File: src/rtl/cache_def_pkg.sv
// Shared constants, bus types and controller state type for the direct-mapped cache.
// Line geometry: 1024 lines x 128 bit, 32-bit CPU words, 32-bit byte addresses.
package cache_def_pkg;

    localparam int unsigned ADDR_W  = 32;
    localparam int unsigned INDEX_W = 10;
    localparam int unsigned OFFS_W  = 4;
    localparam int unsigned TAG_W   = ADDR_W - INDEX_W - OFFS_W;
    localparam int unsigned WORD_W  = 32;
    localparam int unsigned LINE_W  = 128;

    typedef logic [LINE_W-1:0] cache_data_type;

    typedef struct packed {
        logic             valid;
        logic             dirty;
        logic [TAG_W-1:0] tag;
    } cache_tag_type;

    typedef struct packed {
        logic [INDEX_W-1:0] index;
        logic               we;
    } cache_req_type;

    typedef struct packed {
        logic              rw;
        logic [ADDR_W-1:0] addr;
        logic [WORD_W-1:0] data;
    } cpu_req_type;

    typedef struct packed {
        logic              valid;
        logic              rw;
        logic [ADDR_W-1:0] addr;
        cache_data_type    data;
    } mem_req_type;

    typedef enum logic [1:0] {
        IDLE       = 2'd0,
        COMPARE    = 2'd1,
        WRITE_BACK = 2'd2,
        ALLOCATE   = 2'd3
    } ctrl_state_e;

    function automatic logic [ADDR_W-1:0] line_addr(input logic [TAG_W-1:0]   tag,
                                                    input logic [INDEX_W-1:0] index);
        return {tag, index, {OFFS_W{1'b0}}};
    endfunction

    // {w, 5'b0} is the bit offset of word w inside the 128-bit line.
    function automatic logic [WORD_W-1:0] get_word(input cache_data_type line,
                                                   input logic [1:0]     w);
        return line[{w, 5'b0} +: WORD_W];
    endfunction

    function automatic cache_data_type put_word(input cache_data_type    line,
                                                input logic [1:0]        w,
                                                input logic [WORD_W-1:0] data);
        cache_data_type l;
        l = line;
        l[{w, 5'b0} +: WORD_W] = data;
        return l;
    endfunction

endpackage

File: src/rtl/dm_cache_stats.sv
// Saturating hit / miss / write-back counters for dm_cache_ctrl (built only with CACHE_STATS_EN).
// The compare that follows a refill is a re-check of an already-counted miss, so it is skipped.
module dm_cache_stats
    import cache_def_pkg::*;
(
    input  logic        clk,
    input  logic        rst_n,
    input  logic        cmp_i,
    input  logic        hit_i,
    input  logic        victim_dirty_i,
    input  logic        refill_i,
    output logic [31:0] hits_o,
    output logic [31:0] misses_o,
    output logic [31:0] wbacks_o
);

    logic [31:0] hits_q, misses_q, wbacks_q;
    logic        recheck_q;

    always_ff @(posedge clk or negedge rst_n) begin
        if (!rst_n) begin
            hits_q    <= '0;
            misses_q  <= '0;
            wbacks_q  <= '0;
            recheck_q <= 1'b0;
        end else begin
            if (refill_i) begin
                recheck_q <= 1'b1;
            end else if (cmp_i) begin
                recheck_q <= 1'b0;
            end
            if (cmp_i && hit_i && !recheck_q && (hits_q != '1)) begin
                hits_q <= hits_q + 32'd1;
            end
            if (cmp_i && !hit_i && (misses_q != '1)) begin
                misses_q <= misses_q + 32'd1;
            end
            if (cmp_i && !hit_i && victim_dirty_i && (wbacks_q != '1)) begin
                wbacks_q <= wbacks_q + 32'd1;
            end
        end
    end

    assign hits_o   = hits_q;
    assign misses_o = misses_q;
    assign wbacks_o = wbacks_q;

endmodule

File: src/rtl/dm_cache_ctrl.sv
// Blocking controller for a 1024 x 128-bit direct-mapped, write-back, write-allocate cache.
// Define CACHE_STATS_EN to add stat_hits / stat_misses / stat_wbacks counter ports.
module dm_cache_ctrl
    import cache_def_pkg::*;
(
    input  logic                clk,
    input  logic                rst_n,
    input  logic                cpu_req_valid,
    output logic                cpu_req_ready,
    input  logic                cpu_req_rw,
    input  logic [ADDR_W-1:0]   cpu_req_addr,
    input  logic [WORD_W-1:0]   cpu_req_data,
    output logic                cpu_res_valid,
    output logic [WORD_W-1:0]   cpu_res_data,
    output cache_req_type       tag_req,
    output cache_tag_type       tag_write,
    input  cache_tag_type       tag_read,
    output cache_req_type       data_req,
    output cache_data_type      data_write,
    input  cache_data_type      data_read,
    output logic                mem_req_valid,
    output logic                mem_req_rw,
    output logic [ADDR_W-1:0]   mem_req_addr,
    output cache_data_type      mem_req_data,
    input  logic                mem_data_ready,
    input  cache_data_type      mem_data
`ifdef CACHE_STATS_EN
    ,
    output logic [31:0]         stat_hits,
    output logic [31:0]         stat_misses,
    output logic [31:0]         stat_wbacks
`endif
);

    ctrl_state_e        state_q, state_d;
    cpu_req_type        req_q, req_d;
    logic [TAG_W-1:0]   req_tag;
    logic [INDEX_W-1:0] req_index;
    logic [1:0]         req_word;
    logic               hit;
    logic               victim_dirty;
    mem_req_type        mem_c;
    logic               unused_addr_bits;

    assign req_tag          = req_q.addr[ADDR_W-1 -: TAG_W];
    assign req_index        = req_q.addr[OFFS_W +: INDEX_W];
    assign req_word         = req_q.addr[OFFS_W-1:2];
    assign unused_addr_bits = ^req_q.addr[1:0];

    assign hit          = tag_read.valid && (tag_read.tag == req_tag);
    assign victim_dirty = tag_read.valid && tag_read.dirty;

    always_ff @(posedge clk or negedge rst_n) begin
        if (!rst_n) begin
            state_q <= IDLE;
            req_q   <= '0;
        end else begin
            state_q <= state_d;
            req_q   <= req_d;
        end
    end

    // Both arrays are always addressed by the held request, so a refill lands on the
    // line that the following compare reads back.
    always_comb begin
        state_d        = state_q;
        req_d          = req_q;
        cpu_req_ready  = 1'b0;
        cpu_res_valid  = 1'b0;
        cpu_res_data   = '0;
        tag_req        = '0;
        tag_req.index  = req_index;
        tag_write      = '0;
        data_req       = '0;
        data_req.index = req_index;
        data_write     = '0;
        mem_c          = '0;

        case (state_q)
            IDLE: begin
                cpu_req_ready = rst_n;
                if (cpu_req_valid) begin
                    req_d   = '{rw: cpu_req_rw, addr: cpu_req_addr, data: cpu_req_data};
                    state_d = COMPARE;
                end
            end

            COMPARE: begin
                if (hit) begin
                    cpu_res_valid = 1'b1;
                    if (req_q.rw) begin
                        data_write   = put_word(data_read, req_word, req_q.data);
                        data_req.we  = 1'b1;
                        tag_write    = '{valid: 1'b1, dirty: 1'b1, tag: req_tag};
                        tag_req.we   = 1'b1;
                    end else begin
                        cpu_res_data = get_word(data_read, req_word);
                    end
                    state_d = IDLE;
                end else if (victim_dirty) begin
                    state_d = WRITE_BACK;
                end else begin
                    state_d = ALLOCATE;
                end
            end

            WRITE_BACK: begin
                mem_c = '{valid: 1'b1, rw: 1'b1,
                          addr: line_addr(tag_read.tag, req_index), data: data_read};
                if (mem_data_ready) begin
                    state_d = ALLOCATE;
                end
            end

            ALLOCATE: begin
                mem_c = '{valid: 1'b1, rw: 1'b0,
                          addr: line_addr(req_tag, req_index), data: '0};
                if (mem_data_ready) begin
                    data_write  = mem_data;
                    data_req.we = 1'b1;
                    tag_write   = '{valid: 1'b1, dirty: 1'b0, tag: req_tag};
                    tag_req.we  = 1'b1;
                    state_d     = COMPARE;
                end
            end

            default: state_d = IDLE;
        endcase
    end

    assign mem_req_valid = mem_c.valid;
    assign mem_req_rw    = mem_c.rw;
    assign mem_req_addr  = mem_c.addr;
    assign mem_req_data  = mem_c.data;

`ifdef CACHE_STATS_EN
    dm_cache_stats u_stats (
        .clk            (clk),
        .rst_n          (rst_n),
        .cmp_i          (state_q == COMPARE),
        .hit_i          (hit),
        .victim_dirty_i (victim_dirty),
        .refill_i       ((state_q == ALLOCATE) && mem_data_ready),
        .hits_o         (stat_hits),
        .misses_o       (stat_misses),
        .wbacks_o       (stat_wbacks)
    );
`endif

endmodule

File: config.mk
export PLATFORM = asap7
export DESIGN_NAME = dm_cache_ctrl
export DESIGN_NICKNAME = d
export VERILOG_FILES = /design/src/rtl/cache_def_pkg.sv /design/src/rtl/dm_cache_stats.sv /design/src/rtl/dm_cache_ctrl.sv
export SDC_FILE = /design/constraint.sdc
export NUM_CORES = 1
export LEC_CHECK = 0
export BUFFER_PORTS_ARGS = -buffer_cell BUFx3_ASAP7_75t_R
export CORE_AREA = 1.5 1.5 22.8 23
export CORNER = TC
export DETAILED_ROUTE_END_ITERATION = 16
export DIE_AREA = 0 0 24.3 24.5
export GPL_TIMING_DRIVEN = 1
export HOLD_SLACK_MARGIN = 5.0
export PLACE_DENSITY = 0.76
export SYNTH_ARGS = -nofsm -noshare
export SYNTH_HDL_FRONTEND = slang
export SYNTH_SLANG_ARGS = --single-unit
File: constraint.sdc
# times in ps, capacitances in fF
create_clock -name clk -period 650 [get_ports clk]
set_input_delay 130 -clock clk [delete_from_list [all_inputs] [get_ports clk]]
set_output_delay 130 -clock clk [all_outputs]
set_load 1 [all_outputs]
Word-level counts from Yosys, hierarchy flattened:

Cells that the tools add are included.

* input bits: 345
* output and inout bits: 366
* latch bits: 0
* ROM bits: 0
* memories: 0
* logic and storage cells: 46
* flip-flop bits (word level): 67
* RAM bits: 0

* muxes and demuxes: 26
* equal/unequal tests: 7
* $mul: 0
* reduce and logical (&&, ||, !) cells: 5
* bitwise gates (word level): 0
* $lt $le $gt $ge: 0
* div/mod/pow operators: 0
* shift-type cells: 3
* $add $sub $neg: 1

Operators by type and width (count)
* $mux W128: 3
* $pmux W162 S2: 1
* $pmux W128 S2: 1
* $bwmux W128: 1
* $shift A32 B9 Y128 const A: 1
* $shiftx A128 B8 Y32: 1
* $shiftx A32 B9 Y128: 1
* $mux W32: 3
* $mux W20: 3
* $pmux W20 S2: 1
* $eq A18 B18 Y1: 1
* $neg A7 Y9: 1
* $mux W2: 4
* $pmux W2 S4: 1
* $mux W1: 7
* $ne A2 B2 Y1 const B: 3
* $eq A2 B2 Y1 const B: 2
* $reduce_and A3 Y1: 1
* $eq A2 B1 Y1 const B: 1
* $logic_and A1 B1 Y1: 2
* $logic_not A2 Y1: 1
* $pmux W1 S2: 1
* $reduce_and A2 Y1: 1

Longest topological paths before layout:

Gate-level depths: netlist of run 1.

* word-level depth: 6
* depth in mapped cells: 7
* gate-level depth less buffers: 4

Worst setup path before layout of run 1:

No wires, ideal clock.

* kind: input port to output port
* from: input port tag_read[13] (netlist bit)
* to: output port tag_req[0] (netlist bit)
* slack: 203.1 ps
* required time: 520.0 ps
* stages: 7
* arrival: 316.9 ps
* path through: XOR2x2 > AND4x1 > BUFx3 > AND2x4 > BUFx3 > AO33x2 > BUFx2

RTL lines
* from (decl): line dm_cache_ctrl.sv:17 `input cache_tag_type tag_read,`
* to (decl): line dm_cache_ctrl.sv:15 `output cache_req_type tag_req,`

Final worst setup path of run 1:

* from: register state_q[0]
* to: output port data_write[72]

* cells in the longest elaborated chain, start to end: 2
* elaborated cells on any way between the ends: 3

RTL lines
* from (decl): line dm_cache_ctrl.sv:35 `ctrl_state_e state_q, state_d;`
* from (signal assigned): line dm_cache_ctrl.sv:58 `state_q <= state_d;`
* $eq A2 B2 Y1 or $eq A2 B1 Y1 (tied branches): line dm_cache_ctrl.sv:79 `case (state_q)`
* $pmux W128 S2 (*): line dm_cache_ctrl.sv:79
* to (decl): line dm_cache_ctrl.sv:19 `output cache_data_type data_write,`

Every way passes the cells marked *; elsewhere a longest branch is shown, timed or not.

==> run_results.csv, run 1 <==
group,metric,value,unit
yosys,yosys.cell_types.count,32,
clock_network,path_clk_slew,15,ps
worst_setup_path,cp_max_fo,92,
routing,drt-total-wl,7518,um
power_and_ir_drop,p_sw_share,46.28,%
floorplanning,dieArea,595.4,sq um
floorplanning,core,453.8,sq um
floorplanning,start_util,38.80,%
job,maxCapViolCount,0,
routing,drcViolationCount,0,
clock_network,numCtsBuffers,9,
timing,setup_violations,0,
timing,drv_slew,33,
global_route,grt_overflow,0,
place,gp_congestion,0.6220,
yosys,syn_avg_cell_area,0.1103,sq um
yosys,synth_top_area_share,13.99,%
routing,wire_per_inst,3.184,um
clock_network,cts_buffer_depth,2,
worst_setup_path,cp.arrival,475,ps
clock_network,cts_num_sinks,65,
timing,relSlewSlack,-5.563,%
worst_setup_path,crit_type,"reg -> out",
timing,clock.fmax,1.653,GHz
timing,final.period_utilization,93.07,%
cells_and_area,layout-drive-gt1-share,61.10,%
clock_network,postCtsSetupBuffers,0,
routing,vias,18665,
place,dp_hpwl,6040,um
routing,drtAntennaViolNets,0,
routing,route.m4.wl,1266,um
cells_and_area,multi_input_area,128.1,sq um
clock_network,cts_tree,"built",
cells_and_area,seq_area,24.64,sq um
clock_network,htree_levels,3,
clock_network,cts_resized,0,
timing,tns,0,ps
yosys,syn_inst,1597,
yosys,synth.cell_area,176.1,sq um
routing,first_iter_violations,456,
power_and_ir_drop,power_leakage,0.2258,uW
outcome,violations,"max-slew violations",
routing,via_per_inst,7.906,
timing,timing.hold.ws,80.95,ps
hold_path,min_path_type,"in -> async",
yosys,synth_warnings,1,
global_route,grt_pass1_vias,16206,
cells_and_area,insertedDiodeCount,0,
timing,rsz0062_at_grt,"no",
worst_setup_path,end_kind,"output pin",
power_and_ir_drop,power.internal,981.0,uW
worst_setup_path,startpoint_type,"flop",
cells_and_area,fillCellCount,2389,
floorplanning,die_h,24.50,um
timing,worst_pin_slew,337.8,ps
timing,finalHoldViolations,0,
clock_network,clk_latency,55,ps
timing,period_needed,605.0,ps
power_and_ir_drop,pwr-share-clk,5.7,%
worst_setup_path,critical_path_required,520,ps
cells_and_area,nNetsFinal,2544,
outcome,status,"finished with violations",
power_and_ir_drop,ir_drop,2.683,mV
power_and_ir_drop,p_sw,845.4,uW
global_route,grtUsageTotal,14.11,%
power_and_ir_drop,seqPwrFrac,16.7,%
cells_and_area,area_growth_syn_to_layout,33.18,%
clock_network,cts-root-buf,"BUFx8",
routing,wirelength_m2,2653,um
floorplanning,die_w,24.30,um
global_route,grt_max_degree,150,
power_and_ir_drop,power.density,7788,nW/um^2
floorplanning,core.rowCount,79,
global_route,grt_pass1_wl,10340,um
yosys,synth_top_cell_by_area,"DFFASRHQNx1",
routing,wl_m3,3030,um
yosys,ys_seq_area_share,13.99,%
cells_and_area,post-route-util,51.68,%
clock_network,hold_buffers,0,
yosys,ys_ff_latch,65,
yosys,synth_area_leaders,"DFFASRHQNx1, AO31x2, OA21x2",
floorplanning,io_pins,711,
timing,fin_skew,3.457,ps
power_and_ir_drop,pwr-share-comb,77.6,%
place,numPortBuffers,704,
routing,drt-pass1-iter-count,4,
[cells in the mapped netlist]
master	count
AND3x1	199
OA21x2	192
BUFx2	185
AND2x2	147
NOR2x1	139
INVx1	129
AO21x1	96
AO31x2	96
NAND2x1	86
OA211x2	82
DFFASRHQNx1	65
AND4x1	49
AO22x2	32
AND4x2	20
AO32x1	18
BUFx3	16
BUFx4f	10
XOR2x2	9
XOR2x1	6
BUFx6f	5
BUFx12f	3
AND5x2	2
AOI21x1	2
AND2x4	1
AND5x1	1
AO221x1	1
AO33x2	1
INVx2	1
OA22x2	1
OR2x2	1
TIEHIx1	1
TIELOx1	1
[layout by cell type (no fill, tap or decap), drive strengths merged]
cell       count
OA21         192
OR2            1
AO22          32
AO221          1
AO31          96
XOR2          15
AOI21          2
NOR2         139
AND4          69
DFFASRHQN     65
AO21          96
OA211         82
BUF          754
OA22           1
INV          134
AND2         148
AND5           3
AO33           1
TIELO          4
AND3         199
AO32          18
TIEHI         65
NAND2         86
[registers in the layout, indices dropped and copies added (netlist names)]
register / cells
data_req: 10
req_q: 53
state_q: 2
[path summary, 6_finish.rpt]
path | startpoint | endpoint | slack (ps) | cells after the start
hold reg to reg | req_q[64] | req_q[64] | 83 | 2
min in group clk | req_q[64] | req_q[64] | 83 | 2
max in group asynchronous | rst_n | req_q[57] | 459 | 2
hold / removal | rst_n | req_q[10] | 81 | 1
setup reg to reg | state_q[0] | req_q[25] | 290 | 5
setup / recovery | state_q[0] | data_write[72] | 45 | 7
[logic make-up after synthesis]
kind of cell	count (synthesis)	share of synthesized area (%)
compound gates	521	38.27
xor+xnor	15	1.416
buf+inv	349	13.21
flops	65	13.99
other cells	2	0.04968
simple gates	645	33.06
[layer usage]
metal / GRT usage [%] / vias to the layer above
M1: - / 6687
M2: 32.25 / 9659
M3: 24.19 / 1876
M4: 7.853 / 441
M5: 5.686 / 2
M6: 0 / 0
M7: 0 / -
[through the flow]
| stage | area, sq um | cells | setup WS (ps) | power, uW |
|---|---|---|---|---|
| detailed placement | 232.3 | 2346 | 100.6 | 1700 |
| floorplan | 179.0 | 1664 | 203.1 | 1375 |
| global route | 234.5 | 2361 | 53.07 | 1884 |
| global placement | 232.3 | 2346 | 102.5 | 1685 |
| finish | 234.5 | 2361 | 45.03 | 1827 |
| CTS | 234.5 | 2361 | 93.39 | 1808 |
[cell type report]
type | instances | area share (%)
Multi-Input combinational cell | 1181 | 54.62
Timing Repair Buffer | 743 | 28.24
Sequential cell | 65 | 10.51
Inverter | 130 | 2.456
Tap cell | 158 | 1.964
Tie cell | 69 | 1.287
Clock buffer | 11 | 0.7895
Clock inverter | 4 | 0.1430
[power groups by stage]
stage                     Clock (uW)  Sequential (uW)  Combinational [uW]
after floorplan                    0              287                1090
after global placement             0              305                1380
after detailed placement           0              307                1390
after CTS                        106              304                1400
after global routing             110              309                1470
final                            104              305                1420
[critical path, stage by stage, from the launching register on]
cell	delay (ps)
DFFASRHQNx1	68
INVx2	14
BUFx3	59
AND3x1	48
BUFx6f	30
AND2x2	52
AO31x2	27
BUFx3	19
No activity file was read; power rests on OpenSTA's default activity.
==> inputs of run 2 (changes only) <==
--- a/config.mk
+++ b/config.mk
@@ -13,6 +13,7 @@
 export GPL_TIMING_DRIVEN = 1
 export HOLD_SLACK_MARGIN = 5.0
 export PLACE_DENSITY = 0.76
+export RECOVER_POWER = 50
 export SYNTH_ARGS = -nofsm -noshare
 export SYNTH_HDL_FRONTEND = slang
 export SYNTH_SLANG_ARGS = --single-unit
==> run 2 against run 1 <==
Compared with the run above: cell count is the same; clock skew is essentially flat; the run ends with max-capacitance violations, max-slew violations unresolved; register-to-register slack lost 170 ps; global-route usage is the same; maximum frequency shrank 4.1%; die area is the same; setup slack lost 26 ps; sequential power is essentially flat.
==> run_results.csv, run 2 (same netlist as run 1, synthesis figures left out) <==
group,metric,value,unit
routing,vias,18620,
clock_network,postCtsSetupBuffers,0,
worst_setup_path,cp.arrival,501,ps
global_route,grt_max_degree,150,
worst_setup_path,slowest_stage,"BUFx3",
worst_setup_path,cp_common_cell,"BUFx3",
clock_network,cts_resized,0,
worst_setup_path,end_kind,"output pin",
floorplanning,core,453.8,sq um
job,maxCapViolCount,2,
clock_network,cts_tree,"built",
routing,first_iter_violations,528,
outcome,violations,"max-capacitance violations, max-slew violations",
cells_and_area,regMostFlops,"req_q",
timing,worst_pin_slew,542.5,ps
routing,drcViolationCount,0,
timing,finalHoldViolations,0,
worst_setup_path,crit_type,"reg -> out",
cells_and_area,layout-drive-gt1-share,61.05,%
power_and_ir_drop,power.density,7762,nW/um^2
clock_network,path_clk_slew,15,ps
place,gp_congestion,0.6220,
global_route,grtUsageTotal,14.11,%
global_route,grt_pass1_vias,16206,
worst_setup_path,cp_cell_sequence,"BUFx2, INVx3, BUFx3, AND3x1, BUFx3",
timing,setup_violations,0,
clock_network,cts_buffer_depth,2,
routing,drtAntennaViolNets,0,
cells_and_area,layout_commonest_cell,"BUFx3",
worst_setup_path,cpPeakStageDelay,115,ps
floorplanning,die_h,24.50,um
timing,period_needed,630.8,ps
power_and_ir_drop,ir_drop,2.679,mV
worst_setup_path,critical_path_required,520,ps
hold_path,min_path_type,"reg -> reg",
outcome,status,"finished with violations",
timing,final.period_utilization,97.05,%
floorplanning,die_w,24.30,um
cells_and_area,nNetsFinal,2544,
global_route,grt_overflow,0,
power_and_ir_drop,pwr-share-comb,77.3,%
place,dp_hpwl,6040,um
routing,wire_per_inst,3.184,um
clock_network,cts-root-buf,"BUFx8",
timing,drv_slew,283,
cells_and_area,fillCellCount,2453,
power_and_ir_drop,seqPwrFrac,16.9,%
power_and_ir_drop,p_sw,840.5,uW
floorplanning,start_util,38.80,%
power_and_ir_drop,p_sw_share,46.59,%
power_and_ir_drop,power_leakage,0.2193,uW
clock_network,hold_buffers,0,
power_and_ir_drop,power.internal,963.4,uW
timing,tns,0,ps
clock_network,numCtsBuffers,9,
routing,drt-total-wl,7518,um
place,numPortBuffers,704,
clock_network,clk_latency,55,ps
power_and_ir_drop,pwr-share-clk,5.8,%
timing,rsz0062_at_grt,"no",
routing,via_per_inst,7.886,
cells_and_area,layout_common_cells,"BUFx3, AND3x1, OA21x2",
clock_network,htree_levels,3,
clock_network,cts_num_sinks,65,
cells_and_area,largest_register_ffs,53,
timing,fin_skew,3.504,ps
floorplanning,core.rowCount,79,
floorplanning,dieArea,595.4,sq um
global_route,grt_pass1_wl,10340,um
routing,drt-pass1-iter-count,4,
worst_setup_path,cp_max_fo,149,
timing,relSlewSlack,-69.54,%
worst_setup_path,startpoint_type,"flop",
cells_and_area,insertedDiodeCount,0,
timing,clock.fmax,1.585,GHz
power_and_ir_drop,finalPower,1804,uW
floorplanning,io_pins,711,
cells_and_area,area_growth_syn_to_layout,32.00,%
[run 2: through the flow]
step	instance area [sq um]	util (%)	hold slack (ps)	instances	worst slack, ps
2_1_floorplan	179.0	-	77.91	1664	203.1
3_3_place_gp	232.3	51.20	81.09	2346	102.5
3_5_place_dp	232.3	51.20	83.53	2346	100.6
4_1_cts	234.5	51.68	78.74	2361	93.39
5_1_grt	232.4	51.22	86.81	2361	29.37
6_report	232.4	51.22	83.29	2361	19.18
[run 2: area by class of cell]
cell class / instances / area [sq um] / share of cell area (%)
clock inverter: 4 / 0.3353 / 0.1443
inverter: 130 / 5.759 / 2.478
clock buffer: 11 / 1.852 / 0.7966
sequential: 65 / 24.64 / 10.60
timing repair buffer: 743 / 64.31 / 27.67
multi-input combinational: 1181 / 127.9 / 55.03
tap: 158 / 4.607 / 1.982
tie: 69 / 3.018 / 1.298
[run 2: critical path, delay by kind of cell, from the launching register on]
family	cells	cell delay, ps
buf+inv	4	209
flops	1	54
simple gates	1	73
[run 2: power by group through the flow]
stage	Sequential (uW)	Clock [uW]	Combinational, uW
final	305	105	1400
after global routing	309	110	1440
after CTS	304	106	1400
after detailed placement	307	0	1390
after global placement	305	0	1380
after floorplan	287	0	1090
[run 2: routing by layer]
layer / wire, um / part of all wire, % / vias to the layer above / global-route usage (%)
M7: 0 / 0 / - / 0
M6: 0 / 0 / 0 / 0
M5: 572 / 7.6 / 2 / 5.686
M4: 1256 / 17 / 425 / 7.853
M3: 3023 / 40 / 1831 / 24.19
M2: 2665 / 35 / 9674 / 32.25
M1: - / - / 6688 / -
[run 2: worst paths after layout]
| kind | start | to | slack [ps] | depth (start not counted) |
|---|---|---|---|---|
| setup / recovery | state_q[1] | mem_req_data[112] | 19 | 5 |
| hold / removal | req_q[64] | req_q[64] | 83 | 2 |
| setup reg to reg | state_q[0] | data_req[4] | 119 | 5 |
| hold reg to reg | req_q[64] | req_q[64] | 83 | 2 |
| max in group asynchronous | rst_n | req_q[57] | 413 | 2 |
| min in group asynchronous | rst_n | req_q[10] | 90 | 1 |
